===== src/rtl/seq_div16.sv =====
// Iterative restoring divider that borrows the shared add/sub unit for every trial subtraction.
// Optional signed operation is compiled in with `define SEQ_DIV_SIGNED_EN.
module seq_div16 #(
    parameter int WIDTH = 16,
    parameter int ITER  = 16
) (
    input  logic             clk,
    input  logic             rst,
    input  logic             start,
    input  logic             is_signed,
    input  logic [WIDTH-1:0] dividend,
    input  logic [WIDTH-1:0] divisor,
    output logic [WIDTH-1:0] add_a,
    output logic [WIDTH-1:0] add_b,
    output logic             add_cin,
    output logic             add_is_sub,
    input  logic [WIDTH-1:0] add_sum,
    input  logic             add_cout,
    output logic             busy,
    output logic             done,
    output logic [WIDTH-1:0] quotient,
    output logic [WIDTH-1:0] remainder,
    output logic             div_by_zero
);

    typedef enum logic [2:0] {
        S_IDLE,
        S_NEG_IN,
        S_RUN,
        S_NEG_OUT,
        S_DONE
    } state_t;

    state_t           r_state;
    logic [4:0]       r_cnt;
    logic [WIDTH-1:0] r_dvd;
    logic [WIDTH-1:0] r_dvs;
    logic [WIDTH-1:0] r_rem;
    logic             r_signed;
    logic             r_neg_q;
    logic             r_neg_r;
    logic [WIDTH-1:0] r_quot_o;
    logic [WIDTH-1:0] r_rem_o;
    logic             r_dz;

    state_t           w_state_nxt;
    logic [4:0]       w_cnt_nxt;
    logic [WIDTH-1:0] w_dvd_nxt;
    logic [WIDTH-1:0] w_dvs_nxt;
    logic [WIDTH-1:0] w_rem_nxt;
    logic             w_accept;
    logic             w_load_out;
    logic             w_dz;
    logic             w_sgn;
    logic [WIDTH-1:0] w_r16;
    logic             w_ok;

`ifdef SEQ_DIV_SIGNED_EN
    assign w_sgn = is_signed;
`else
    assign w_sgn = is_signed & 1'b0;
`endif

    // The 17th bit of the shifted remainder lives in r_rem's MSB; if set, the subtraction always fits.
    assign w_r16 = {r_rem[WIDTH-2:0], r_dvd[WIDTH-1]};
    assign w_ok  = r_rem[WIDTH-1] | add_cout;

    // NOTE: every signal written here gets a default first so no path leaves it unassigned (no latches).
    always_comb begin
        w_state_nxt = r_state;
        w_cnt_nxt   = r_cnt;
        w_dvd_nxt   = r_dvd;
        w_dvs_nxt   = r_dvs;
        w_rem_nxt   = r_rem;
        w_accept    = 1'b0;
        w_load_out  = 1'b0;
        w_dz        = 1'b0;
        add_a       = '0;
        add_b       = '0;
        add_cin     = 1'b0;
        add_is_sub  = 1'b0;

        case (r_state)
            S_IDLE, S_DONE: begin
                if (start) begin
                    w_accept    = 1'b1;
                    w_state_nxt = w_sgn ? S_NEG_IN : S_RUN;
                    w_dvd_nxt   = dividend;
                    w_dvs_nxt   = divisor;
                    w_rem_nxt   = '0;
                    w_cnt_nxt   = '0;
                end else if (r_state == S_DONE) begin
                    w_state_nxt = S_IDLE;
                end
            end

            S_NEG_IN: begin
                add_is_sub = 1'b1;
                add_cin    = 1'b1;
                if (r_cnt == 5'd0) begin
                    add_b = r_dvd;
                    if (r_dvs == '0) begin
                        w_state_nxt = S_DONE;
                        w_load_out  = 1'b1;
                        w_dz        = 1'b1;
                    end else begin
                        if (r_dvd[WIDTH-1]) w_dvd_nxt = add_sum;
                        w_cnt_nxt = 5'd1;
                    end
                end else begin
                    add_b = r_dvs;
                    if (r_dvs[WIDTH-1]) w_dvs_nxt = add_sum;
                    w_cnt_nxt   = '0;
                    w_state_nxt = S_RUN;
                end
            end

            S_RUN: begin
                add_a      = w_r16;
                add_b      = r_dvs;
                add_is_sub = 1'b1;
                add_cin    = 1'b1;
                // Count 0 screens for a zero divisor; counts 1..ITER are the restoring iterations.
                if (r_cnt == 5'd0) begin
                    if (r_dvs == '0) begin
                        w_state_nxt = S_DONE;
                        w_load_out  = 1'b1;
                        w_dz        = 1'b1;
                    end else begin
                        w_cnt_nxt = 5'd1;
                    end
                end else begin
                    w_dvd_nxt = {r_dvd[WIDTH-2:0], w_ok};
                    w_rem_nxt = w_ok ? add_sum : w_r16;
                    if (r_cnt == 5'(ITER)) begin
                        w_cnt_nxt   = '0;
                        w_state_nxt = r_signed ? S_NEG_OUT : S_DONE;
                        w_load_out  = !r_signed;
                    end else begin
                        w_cnt_nxt = r_cnt + 5'd1;
                    end
                end
            end

            S_NEG_OUT: begin
                add_is_sub = 1'b1;
                add_cin    = 1'b1;
                if (r_cnt == 5'd0) begin
                    add_b = r_dvd;
                    if (r_neg_q) w_dvd_nxt = add_sum;
                    w_cnt_nxt = 5'd1;
                end else begin
                    add_b = r_rem;
                    if (r_neg_r) w_rem_nxt = add_sum;
                    w_cnt_nxt   = '0;
                    w_state_nxt = S_DONE;
                    w_load_out  = 1'b1;
                end
            end

            default: w_state_nxt = S_IDLE;
        endcase
    end

    // NOTE: state is updated with non-blocking assignments so every register samples pre-edge values.
    always_ff @(posedge clk or posedge rst) begin
        if (rst) begin
            r_state  <= S_IDLE;
            r_cnt    <= '0;
            r_dvd    <= '0;
            r_dvs    <= '0;
            r_rem    <= '0;
            r_signed <= 1'b0;
            r_neg_q  <= 1'b0;
            r_neg_r  <= 1'b0;
            r_quot_o <= '0;
            r_rem_o  <= '0;
            r_dz     <= 1'b0;
        end else begin
            r_state <= w_state_nxt;
            r_cnt   <= w_cnt_nxt;
            r_dvd   <= w_dvd_nxt;
            r_dvs   <= w_dvs_nxt;
            r_rem   <= w_rem_nxt;
            if (w_accept) begin
                r_signed <= w_sgn;
                r_neg_q  <= w_sgn & (dividend[WIDTH-1] ^ divisor[WIDTH-1]);
                r_neg_r  <= w_sgn & dividend[WIDTH-1];
                r_dz     <= 1'b0;
            end
            // A zero divisor reports all-ones and hands back the untouched dividend.
            if (w_load_out) begin
                r_quot_o <= w_dz ? '1 : w_dvd_nxt;
                r_rem_o  <= w_dz ? r_dvd : w_rem_nxt;
                r_dz     <= w_dz;
            end
        end
    end

    assign busy        = (r_state == S_NEG_IN) || (r_state == S_RUN) || (r_state == S_NEG_OUT);
    assign done        = (r_state == S_DONE);
    assign quotient    = r_quot_o;
    assign remainder   = r_rem_o;
    assign div_by_zero = r_dz;

endmodule


===== config.mk =====
export PLATFORM = asap7
export DESIGN_NAME = seq_div16
export DESIGN_NICKNAME = d
export VERILOG_FILES = /design/src/rtl/seq_div16.sv
export SDC_FILE = /design/constraint.sdc
export NUM_CORES = 1
export LEC_CHECK = 0
export BUFFER_PORTS_ARGS = -buffer_cell BUFx2_ASAP7_75t_R
export CORE_ASPECT_RATIO = 0.6
export CORE_MARGIN = 1.2
export CORE_UTILIZATION = 50
export CORNER = BC
export DETAILED_ROUTE_END_ITERATION = 8
export PLACE_DENSITY = 0.82
export RECOVER_POWER = 25
export SLEW_MARGIN = 20
export SYNTH_ARGS = -nofsm -noshare
export SYNTH_HDL_FRONTEND = slang
export SYNTH_SLANG_ARGS = --single-unit

===== constraint.sdc =====
# times in ps, capacitances in fF
create_clock -name clk -period 265 [get_ports clk]
set_input_delay 39.75 -clock clk [delete_from_list [all_inputs] [get_ports clk]]
set_output_delay 39.75 -clock clk [all_outputs]
set_load 1 [all_outputs]

* After elaboration in Yosys (flattened, before gate mapping)
Cells that the tools add are included.
Storage, ports and cells: word-level logic and storage cells 84, register bits 89, memories kept 0, bits in latches 0, memory bits (read-only) 0, bits in writable memories 0
Operators by class: $add $sub $neg 1, multiply operators 0, eq/ne operators 11, shift-type cells 0, muxes and demuxes 47, reductions and logical operators 15, divide/modulo/power cells 0, bitwise gates (word level) 1, magnitude comparators 0
Operators with widths (number):
- 2-to-1 mux 16 bit | 16
- one-hot mux 16 bit (3 select lines) | 2
- one-hot mux 16 bit (2 select lines) | 2
- 2-to-1 mux 5 bit | 5
- 2-to-1 mux 3 bit | 7
- one-hot mux 5 bit (4 select lines) | 1
- zero test 16 bit | 1
- 2-to-1 mux 1 bit | 12
- one-hot mux 3 bit (4 select lines) | 1
- inequality test 2 bit, second input constant | 4
- equality test 3 x 2 -> 1 bit, second input constant | 2
- inequality test 3 bit, second input constant | 2
- AND reduction 3 bit | 2
- adder 5 x 1 -> 5 bit, second input constant | 1
- equality test 5 bit, second input constant | 1
- zero test 5 bit | 1
- AND reduction 4 bit | 1
- nonzero test 2 bit | 2
- nonzero test 4 bit | 1
- OR reduction 2 bit | 2
- equality test 3 x 1 -> 1 bit, second input constant | 1
- equality test 3 bit, second input constant | 1
- zero test 3 bit | 1
- one-hot mux 1 bit (3 select lines) | 1
- 4 further kinds | 5

* Longest topological paths before layout
Gate-level depths: netlist (run 1).
depth after elaboration 5, depth in mapped cells 9, mapped depth without buffers 6

* Worst setup path after synthesis (run 1)
OpenSTA, ideal clock, no wires.
path type reg2reg, from register r_dvs[15], to register r_rem_o[0], in the netlist remainder[0], clock period less this slack 232.6 ps, buffers on the path 3, cell stages (with the launch flop) 10, required time 250.3 ps, slack 32.4 ps, arrival time 217.8 ps, library setup time 14.7 ps, path through DFFASRHQNx1 AND4x1 AND4x1 BUFx3 OA221x2 BUFx6f NOR2x2 INVx4 BUFx12f AO31x2
Between the ends: word-level cells in the longest chain between the ends 5
RTL lines:
- start: declaration | RTL line 37 | logic [WIDTH-1:0] r_dvs;
- start signal: assignment | RTL line 183 | r_dvs <= w_dvs_nxt;
- zero test 16 bit * | RTL line 102, 125
- 2-to-1 mux 1 bit * | RTL line 102, 125
- 2-to-1 mux 1 bit | RTL line 100 | if (r_cnt == 5'd0) begin
- 2-to-1 mux 1 bit
- 2-to-1 mux 16 bit | RTL line 194 | r_rem_o <= w_dz ? r_dvd : w_rem_nxt;
- end signal: assignment | RTL line 194
- end: declaration | RTL line 43 | logic [WIDTH-1:0] r_rem_o;
Every way passes the cells marked *; elsewhere a longest branch is shown, timed or not. A chain may end at the register's enable or synchronous reset.

* Final worst setup path (run 1)
from register r_state[1], to output port add_b[14]
Between the ends: word-level cells in the longest chain between the ends 2
RTL lines:
- start: declaration | RTL line 34 | state_t r_state;
- start signal: assignment | RTL line 180 | r_state <= w_state_nxt;
- equality test 3 x 2 -> 1 bit / equality test 3 x 1 -> 1 bit (equally long branches) | RTL line 83 | case (r_state)
- one-hot mux 16 bit (3 select lines) * | RTL line 83
- end: declaration | RTL line 14 | output logic [WIDTH-1:0] add_b,
Marked as above.

==> impl_metrics.json, run 1 <==
{
  "io_buffers": 120,
  "vias_per_cell": 8.05,
  "ys_types": 38,
  "startpoint_type": "flop",
  "synthAdderAreaFrac_pct": 0,
  "antenna_cells": 0,
  "setup_viol": 5,
  "hold-path-endpoint": "r_dvs[15]$_DFFE_PP0P_",
  "grt_usage_pct": 11.2,
  "hpwlAfterDp_um": 1750,
  "clk_path_buf_depth": 2,
  "antenna_left": 0,
  "min_from": "divisor[15]",
  "synthTopCellsByCount": "INVx1, DFFASRHQNx1, OA21x2",
  "num-fill-cells": 937,
  "reg2reg_slack_ps": 19,
  "grt_busiest_layer": "M2",
  "routedWlPerCell_um": 2.58,
  "cap_violations": 0,
  "reg2reg_depth": 7,
  "grt_max_degree": 45,
  "route.detailed.drc": 0,
  "worst-path-max-fanout": 13,
  "fin_cells": 918,
  "placeableCoreArea_sq_um": 172,
  "start_util_pct": 52.0,
  "routabilityCongestion": 0.594,
  "holdPathStages": 2,
  "cts_made_buffers": 9,
  "cp.arrival_ps": 228,
  "seq_area_frac_synth_pct": 37.8,
  "worstSetupPathType": "reg -> out",
  "hold_viol": 0,
  "worst_clock_skew_ps": 3.60,
  "rsz0062_at_grt": "true",
  "grt_first_pass_wirelength_um": 3570,
  "setup_ws_ps": -2.39,
  "synth_compound_area_share_pct": 33.8,
  "cp.required_ps": 225,
  "slowest_delay_ps": 53,
  "syn2layout_area_growth_pct": 18.2,
  "period_needed_ps": 267,
  "p_leak_nw": 52.9,
  "use_m3_pct": 19.4,
  "slew_headroom_pct": 48.4,
  "path_cells": "BUFx4f -> OR2x2 -> OA21x2 -> OA222x2 -> INVx1 -> BUFx3",
  "synth_most_common_cell": "INVx1",
  "design.die.area_sq_um": 251,
  "vias": 7392,
  "power_w": 0.00324,
  "power.density_nw_per_um2": 30700,
  "m4_usage_pct": 4.55,
  "insertion_delay_ps": 49,
  "drt_first_pass_iters": 6,
  "synth_comb_area_leader": "compound AO/OA/AOI/OAI gates",
  "end_kind": "output port",
  "m2_usage_pct": 29.3,
  "status": "finished with violations",
  "num_rows": 37,
  "max_freq_ghz": 3.74,
  "post-route-period-util_pct": 101,
  "syn_inst": 632,
  "drt_iter0_drc": 239,
  "clk_pin_slew_ps": 20,
  "io_pins": 122,
  "tightest_slew_ps": 165,
  "die_h_um": 12.7,
  "finalNetCount": 894,
  "yosys.area_share.simple_pct": 18.5,
  "placed_cells": 886,
  "synth.avg_cell_area_sq_um": 0.141,
  "h-tree-depth": 3,
  "slew_violations": 0,
  "hold_path_class": "in -> reg",
  "cts.sinks": 89,
  "cts_tree": "done",
  "drive_above_1_share_pct": 37.4,
  "synthTopCellsByArea": "DFFASRHQNx1, OA21x2, AOI22x1, INVx1, AO31x2",
  "synthesis.area_sq_um": 89.3,
  "synth_top_area_share_pct": 37.8,
  "synth_top_area_cell": "DFFASRHQNx1",
  "ys.flop_type": "DFFASRHQNx1",
  "ys_async_sr_fraction_pct": 100,
  "r2r_start": "r_cnt[4]$_DFFE_PP0P_",
  "ctsHoldBuffers": 0,
  "post_synth_xor_area_fraction_pct": 0.180,
  "violations": "negative setup slack",
  "drt_wl_total_um": 2370,
  "root_buffer": "BUFx4",
  "synth_seq_cells": 89,
  "slowest_stage": "DFFASRHQNx1",
  "grt-ovfl-total": 0,
  "timing.rr.end": "remainder[4]$_DFFE_PP0P_",
  "ys_warn_count": 1,
  "ir_drop_mv": 7.62,
  "final_util_pct": 61.5,
  "grt_pass1_vias": 6385,
  "die_x_um": 19.6
}
stage by stage:
stage          hold slack [ps]  instance area, sq um  setup slack, ps  setup TNS (ps)
4_1_cts                   2.44                   105            -2.07           -3.25
3_5_place_dp              38.5                   102             20.1               0
6_report                  2.87                   106            -2.39           -3.74
3_3_place_gp              38.2                   102             22.2               0
5_1_grt                   1.43                   106            -6.46           -78.2
2_1_floorplan             37.2                  93.1             32.4               0
logic make-up (layout without fill, tap and decap cells):
group,after synthesis,after routing
other,1,89
DFF,89,89
buffers and inverters,148,270
and+or+nand+nor,169,170
AOI/OAI and AO/OA,224,225
xor gates and xnor gates,1,1
cell type report:
class	count	area, sq um	area share [%]
multi-input combinational	396	47.2	44.7
clock buffer	11	1.06	1.01
timing repair buffer	164	13.1	12.4
tap	74	2.16	2.05
inverter	92	4.16	3.94
sequential	89	33.7	32.0
clock inverter	3	0.233	0.221
tie	89	3.89	3.69
cells in the final DEF (no fill, tap or decap), drive strengths merged, types with 16 or more instances in the layout:
cell       netlist  final
NAND2           37     37
OA222           18     18
NOR3            17     17
AO21            24     24
OAI21           19     19
OR3             16     17
OAI22           16     16
AND2            25     25
AND3            26     26
AO31            16     16
OA21            46     47
INV             92     95
TIEHI            1     89
NOR2            23     23
AOI22           30     30
BUF             56    175
DFFASRHQN       89     89
layer usage:
| metal | vias up | routed length, um | share of wire (%) |
|---|---|---|---|
| M1 | 2571 | - | - |
| M5 | 0 | 77 | 3.2 |
| M2 | 3961 | 868 | 37 |
| M3 | 759 | 1010 | 43 |
| M6 | 0 | 0 | 0 |
| M7 | - | 0 | 0 |
| M4 | 101 | 414 | 17 |
critical path: cells and delay by family (launching register included):
kind | cells | cell delay, ps
AND/OR/NAND/NOR | 1 | 23
AO/OA/AOI/OAI | 2 | 56
flip-flops | 1 | 53
buffers and inverters | 3 | 44
power by group:
part / internal, W / leakage [nW] / switching [W] / total (W)
registers: 0.000790 / 9.87 / 0.000253 / 0.00104
logic: 0.000947 / 42.1 / 0.000976 / 0.00192
clock network: 0.0000975 / 0.935 / 0.000176 / 0.000273
worst max-delay path by stage:
stage               cells after the start                       end                   start
global route                            7                 add_b[14]  r_state[2]$_DFFE_PP0P_
global placement                        5                 add_b[14]    r_cnt[2]$_DFFE_PP0P_
detailed placement                      5                 add_b[14]    r_cnt[2]$_DFFE_PP0P_
CTS                                     7                 add_b[14]  r_state[2]$_DFFE_PP0P_
finish                                  6                 add_b[14]  r_state[1]$_DFFE_PP0P_
floorplan                               9  remainder[0]$_DFFE_PP0P_   r_dvs[15]$_DFFE_PP0P_
registers in the layout, indices dropped and copies added, names as in the netlist:
| signal | cells |
|---|---|
| div_by_zero | 1 |
| r_dvs | 16 |
| quotient | 16 |
| r_cnt | 5 |
| remainder | 16 |
| r_rem | 16 |
| r_state | 3 |
| r_dvd | 16 |
timing repair:
action,4_1_cts,5_1_grt
endpoints found under the setup margin,32,32
setup buffers,13,3
gates resized for setup,14,15
pin swaps,15,8
cloned,2,0
Note: power is estimated with default switching activity, not from simulation.
==> run 2, diff against run 1 <==
CORE_ASPECT_RATIO = not set   (was 0.6)
==> run 2 against run 1 <==
The run still ends with negative setup slack unresolved. Register-to-register slack lost 16 ps. Power up 1.7%. Flip-flop and latch count stayed put. Clock skew down 0.91 ps. Die area fell by 0.84%. Count of clock-buffer cells in the layout grew 1.
==> impl_metrics.json, run 2 (synthesis gave the netlist of run 1 again) <==
{
  "cts_tree": "done",
  "end_kind": "output port",
  "clk_pin_slew_ps": 20,
  "start_util_pct": 51.8,
  "routedWlPerCell_um": 2.41,
  "cts_made_buffers": 9,
  "worstSetupPathType": "reg -> out",
  "min_from": "divisor[15]",
  "ctsHoldBuffers": 0,
  "io_buffers": 120,
  "num_rows": 48,
  "drive_above_1_share_pct": 37.5,
  "cp.required_ps": 225,
  "routabilityCongestion": 0.617,
  "power.density_nw_per_um2": 30900,
  "violations": "negative setup slack",
  "io_pins": 122,
  "die_x_um": 15.8,
  "vias": 7214,
  "p_leak_nw": 53.1,
  "placed_area_sq_um": 103,
  "hold-path-endpoint": "r_dvs[15]$_DFFE_PP0P_",
  "cp.arrival_ps": 228,
  "status": "finished with violations",
  "slew_headroom_pct": 44.9,
  "tns_ps": -22.8,
  "root_buffer": "BUFx4",
  "setup_viol": 14,
  "hold_path_class": "in -> reg",
  "grt-ovfl-total": 0,
  "layout_common_cells": "BUFx2, DFFASRHQNx1, TIEHIx1, INVx1, BUFx3",
  "holdPathStages": 2,
  "ir_drop_mv": 7.27,
  "final_area_sq_um": 107,
  "placeableCoreArea_sq_um": 172,
  "route.detailed.drc": 0,
  "rsz0062_at_grt": "true",
  "design.die.area_sq_um": 248,
  "syn2layout_area_growth_pct": 19.6,
  "antenna_left": 0,
  "h-tree-depth": 3,
  "startpoint_type": "flop",
  "max_freq_ghz": 3.73,
  "post-route-period-util_pct": 101,
  "grt_pass1_vias": 6437,
  "tightest_slew_ps": 176,
  "num-fill-cells": 943,
  "grt_max_degree": 49,
  "worst_clock_skew_ps": 2.70,
  "final_common_cell": "BUFx2",
  "cap_violations": 0,
  "vias_per_cell": 7.63,
  "antenna_cells": 0,
  "grt_usage_pct": 11.1,
  "reg2reg_depth": 9,
  "insertion_delay_ps": 49,
  "finalNetCount": 900,
  "worst-path-max-fanout": 12,
  "setup_ws_ps": -2.86,
  "timing.rr.end": "remainder[15]$_DFFE_PP0P_",
  "grt_first_pass_wirelength_um": 3480,
  "period_needed_ps": 268,
  "reg2reg_slack_ps": 4,
  "cts.sinks": 89,
  "die_h_um": 15.8,
  "drt_wl_total_um": 2280,
  "hold_viol": 0,
  "drt_iter0_drc": 202,
  "r2r_start": "r_cnt[3]$_DFFE_PP0P_",
  "hpwlAfterDp_um": 1710,
  "slew_violations": 0,
  "final_util_pct": 62.0,
  "clk_path_buf_depth": 2,
  "drt_first_pass_iters": 4
}
## run 2: cell count changes in the layout (fill, tap and decap cells not counted), sizes merged
cell	delta
BUF	+7
INV	-1
## run 2: power by group
group / total (W) / switching, W / internal (W)
Sequential: 0.00103 / 0.000242 / 0.000791
Combinational: 0.00195 / 0.000981 / 0.000967
Clock: 0.000314 / 0.000170 / 0.000144
Total: 0.00329 / 0.00139 / 0.00190
## run 2: worst max-delay path, stage by stage, from the launching register on
cell,delay [ps]
DFFASRHQNx1,52
BUFx3,27
OR2x2,23
OA21x2,25
OA222x2,29
INVx1,6
BUFx3,13
## run 2: routing by layer
| layer | routed length (um) | vias up | GRT usage [%] |
|---|---|---|---|
| M2 | 760 | 3841 | 26.5 |
| M4 | 328 | 107 | 2.64 |
| M6 | 0 | 0 | 0 |
| M7 | 0 | - | 0 |
| M3 | 1090 | 683 | 21.6 |
| M5 | 102 | 0 | 3.44 |
| M1 | - | 2583 | - |
## run 2: worst max-delay path by stage
stage / start / to / slack [ps] / depth (start not counted)
2_1_floorplan: r_dvs[15]$_DFFE_PP0P_ / remainder[0]$_DFFE_PP0P_ / 32 / 9
3_3_place_gp: r_cnt[2]$_DFFE_PP0P_ / add_b[7] / 13 / 5
3_5_place_dp: r_cnt[2]$_DFFE_PP0P_ / add_b[4] / 12 / 5
4_1_cts: r_cnt[3]$_DFFE_PP0P_ / add_b[8] / -0.8 / 6
5_1_grt: r_cnt[3]$_DFFE_PP0P_ / add_b[8] / -7 / 6
6_report: r_state[1]$_DFFE_PP0P_ / add_b[8] / -3 / 6
## run 2: what timing repair did
item,CTS,global route
gates cloned,2,1
setup buffers,17,0
resized for setup,14,11
endpoints found under the setup margin,32,28
pin swaps,11,7
## run 2: final cells by class
cell class / instances / area (sq um) / share of cell area (%)
inverters: 92 / 4.11 / 3.85
well taps: 96 / 2.80 / 2.62
tie cells: 89 / 3.89 / 3.65
clock inverters: 2 / 0.146 / 0.137
clock buffers: 12 / 1.50 / 1.41
repair buffers: 170 / 13.4 / 12.5
flip-flops and latches: 89 / 33.7 / 31.6
multi-input cells: 396 / 47.2 / 44.2
## run 2: through the flow
step	total power (W)	hold WS, ps	std cells	setup WS, ps
final	0.00329	2.96	946	-2.86
after global routing	0.00340	0.674	946	-6.58
after CTS	0.00327	1.87	945	-0.800
after detailed placement	0.00289	38.4	912	11.6
after global placement	0.00288	38.2	912	12.9
after floorplan	0.00250	37.2	720	32.4
==> run 3, diff against run 2 <==
BUFFER_PORTS_ARGS = not set   (was -buffer_cell BUFx2_ASAP7_75t_R)
DONT_BUFFER_PORTS = 1   (was not set)
PLACE_DENSITY = 0.76   (was 0.82)
==> run 3 against run 2 <==
The flow now finishes without violations. Count of clock-buffer cells in the layout decreased by 2. Register-to-register slack better by 17 ps. Utilization shrank 3.7 points. Clock power is essentially flat. First-iteration DRC count is 10% higher. Global-route usage hardly changed. Sequential power hardly changed. Critical path depth stayed put. Highest routed layer unchanged.
==> impl_metrics.json, run 3 (synthesis gave the netlist of run 1 again) <==
{
  "status": "finished, final reports clean",
  "hold_path_class": "in -> reg",
  "vias_per_cell": 8.22,
  "hpwlAfterDp_um": 1700,
  "reg2reg_slack_ps": 21,
  "grt_pass1_vias": 6160,
  "startpoint_type": "flop",
  "clk_pin_slew_ps": 24,
  "design.die.area_sq_um": 248,
  "io_buffers": 0,
  "rsz0062_at_grt": "true",
  "holdPathStages": 3,
  "die_h_um": 15.8,
  "die_x_um": 15.8,
  "vias": 7066,
  "final_common_cell": "INVx1",
  "start_util_pct": 51.8,
  "tightest_slew_ps": 312,
  "power_w": 0.00309,
  "grt_max_degree": 90,
  "end_kind": "output port",
  "cp.required_ps": 225,
  "slew_headroom_pct": 2.41,
  "placed_area_sq_um": 93.9,
  "r2r_start": "r_cnt[3]$_DFFE_PP0P_",
  "grt-ovfl-total": 0,
  "post-route-period-util_pct": 98.8,
  "reg2reg_depth": 8,
  "cts.sinks": 89,
  "antenna_cells": 0,
  "placed_cells": 786,
  "worst-path-max-fanout": 8,
  "drive_above_1_share_pct": 30.2,
  "h-tree-depth": 3,
  "layout_common_cells": "INVx1, DFFASRHQNx1, TIEHIx1, OA21x2, BUFx3",
  "routedWlPerCell_um": 2.72,
  "drt_iter0_drc": 223,
  "hold-path-endpoint": "r_dvs[2]$_DFFE_PP0P_",
  "min_from": "add_sum[2]",
  "power.density_nw_per_um2": 30700,
  "placeableCoreArea_sq_um": 172,
  "fin_cells": 860,
  "cts_tree": "done",
  "worst_clock_skew_ps": 4.84,
  "period_needed_ps": 262,
  "syn2layout_area_growth_pct": 12.5,
  "ir_drop_mv": 7.22,
  "hold_viol": 0,
  "worstSetupPathType": "reg -> out",
  "routabilityCongestion": 0.642,
  "setup_viol": 0,
  "timing.rr.end": "remainder[15]$_DFFE_PP0P_",
  "cts_made_buffers": 9,
  "grt_first_pass_wirelength_um": 3440,
  "drt_wl_total_um": 2340,
  "root_buffer": "BUFx4",
  "cp.arrival_ps": 222,
  "detailedPlace.worstSlack_ps": 22.1,
  "io_pins": 122,
  "num_rows": 48,
  "max_freq_ghz": 3.82,
  "insertion_delay_ps": 51,
  "setup_ws_ps": 3.13,
  "cap_violations": 0,
  "grt_usage_pct": 11.1,
  "drt_first_pass_iters": 4,
  "route.detailed.drc": 0,
  "finalNetCount": 812,
  "final_util_pct": 58.3,
  "p_leak_nw": 48.7,
  "final_area_sq_um": 100,
  "clk_path_buf_depth": 2,
  "slew_violations": 0,
  "antenna_left": 0
}
run 3: stage by stage:
stage / setup TNS (ps) / hold slack [ps]
3_3_place_gp: 0 / 38.3
6_report: 0 / 1.06
3_5_place_dp: 0 / 38.6
4_1_cts: 0 / 0.0294
5_1_grt: -33.6 / 0.181
2_1_floorplan: 0 / 37.2
run 3: how the worst max path moves through the flow:
stage,start,endpoint,slack [ps],depth (start not counted)
finish,r_state[0]$_DFFE_PP0P_,add_b[9],3,6
global route,r_state[0]$_DFFE_PP0P_,add_b[9],-3,6
CTS,r_state[2]$_DFFE_PP0P_,add_b[14],0.2,6
detailed placement,r_cnt[1]$_DFFE_PP0P_,remainder[10]$_DFFE_PP0P_,22,7
global placement,r_cnt[2]$_DFFE_PP0P_,add_b[13],24,5
floorplan,r_dvs[15]$_DFFE_PP0P_,remainder[0]$_DFFE_PP0P_,32,9
run 3: timing repair:
action,CTS,global route
hold endpoints to repair,37,4
gates cloned,1,2
gates resized for setup,5,5
endpoints found under the setup margin,16,29
hold buffers,32,4
pin swaps,3,6
setup buffers,8,11
run 3: power by group:
part	switching, W	internal, W	leakage, nW	total (W)
registers	0.000242	0.000791	9.87	0.00103
logic	0.000938	0.000803	37.5	0.00174
clock network	0.000198	0.000116	1.29	0.000313
total	0.00138	0.00171	48.7	0.00309
run 3: routing by layer:
layer	vias up	GRT usage, %	wire length [um]
M1	2410	-	-
M2	3812	24.5	754
M3	732	21.4	1100
M4	112	4.68	370
M5	0	3.68	112
M6	0	0	0
M7	-	0	0
run 3: cell type report:
class | instances | area (sq um)
Sequential cell | 89 | 33.7
Clock buffer | 10 | 1.09
Multi-Input combinational cell | 397 | 47.4
Fill cell | 839 | 71.7
Timing Repair Buffer | 81 | 6.87
Clock inverter | 6 | 0.583
Tap cell | 96 | 2.80
Inverter | 92 | 4.08
Tie cell | 89 | 3.89
run 3: critical path, stage by stage, from the launching register on:
cell and delay, ps:
DFFASRHQNx1 55, BUFx3 21, NAND2x2 13, OR2x2 20, OA21x2 25, OA222x2 28
INVx1 8
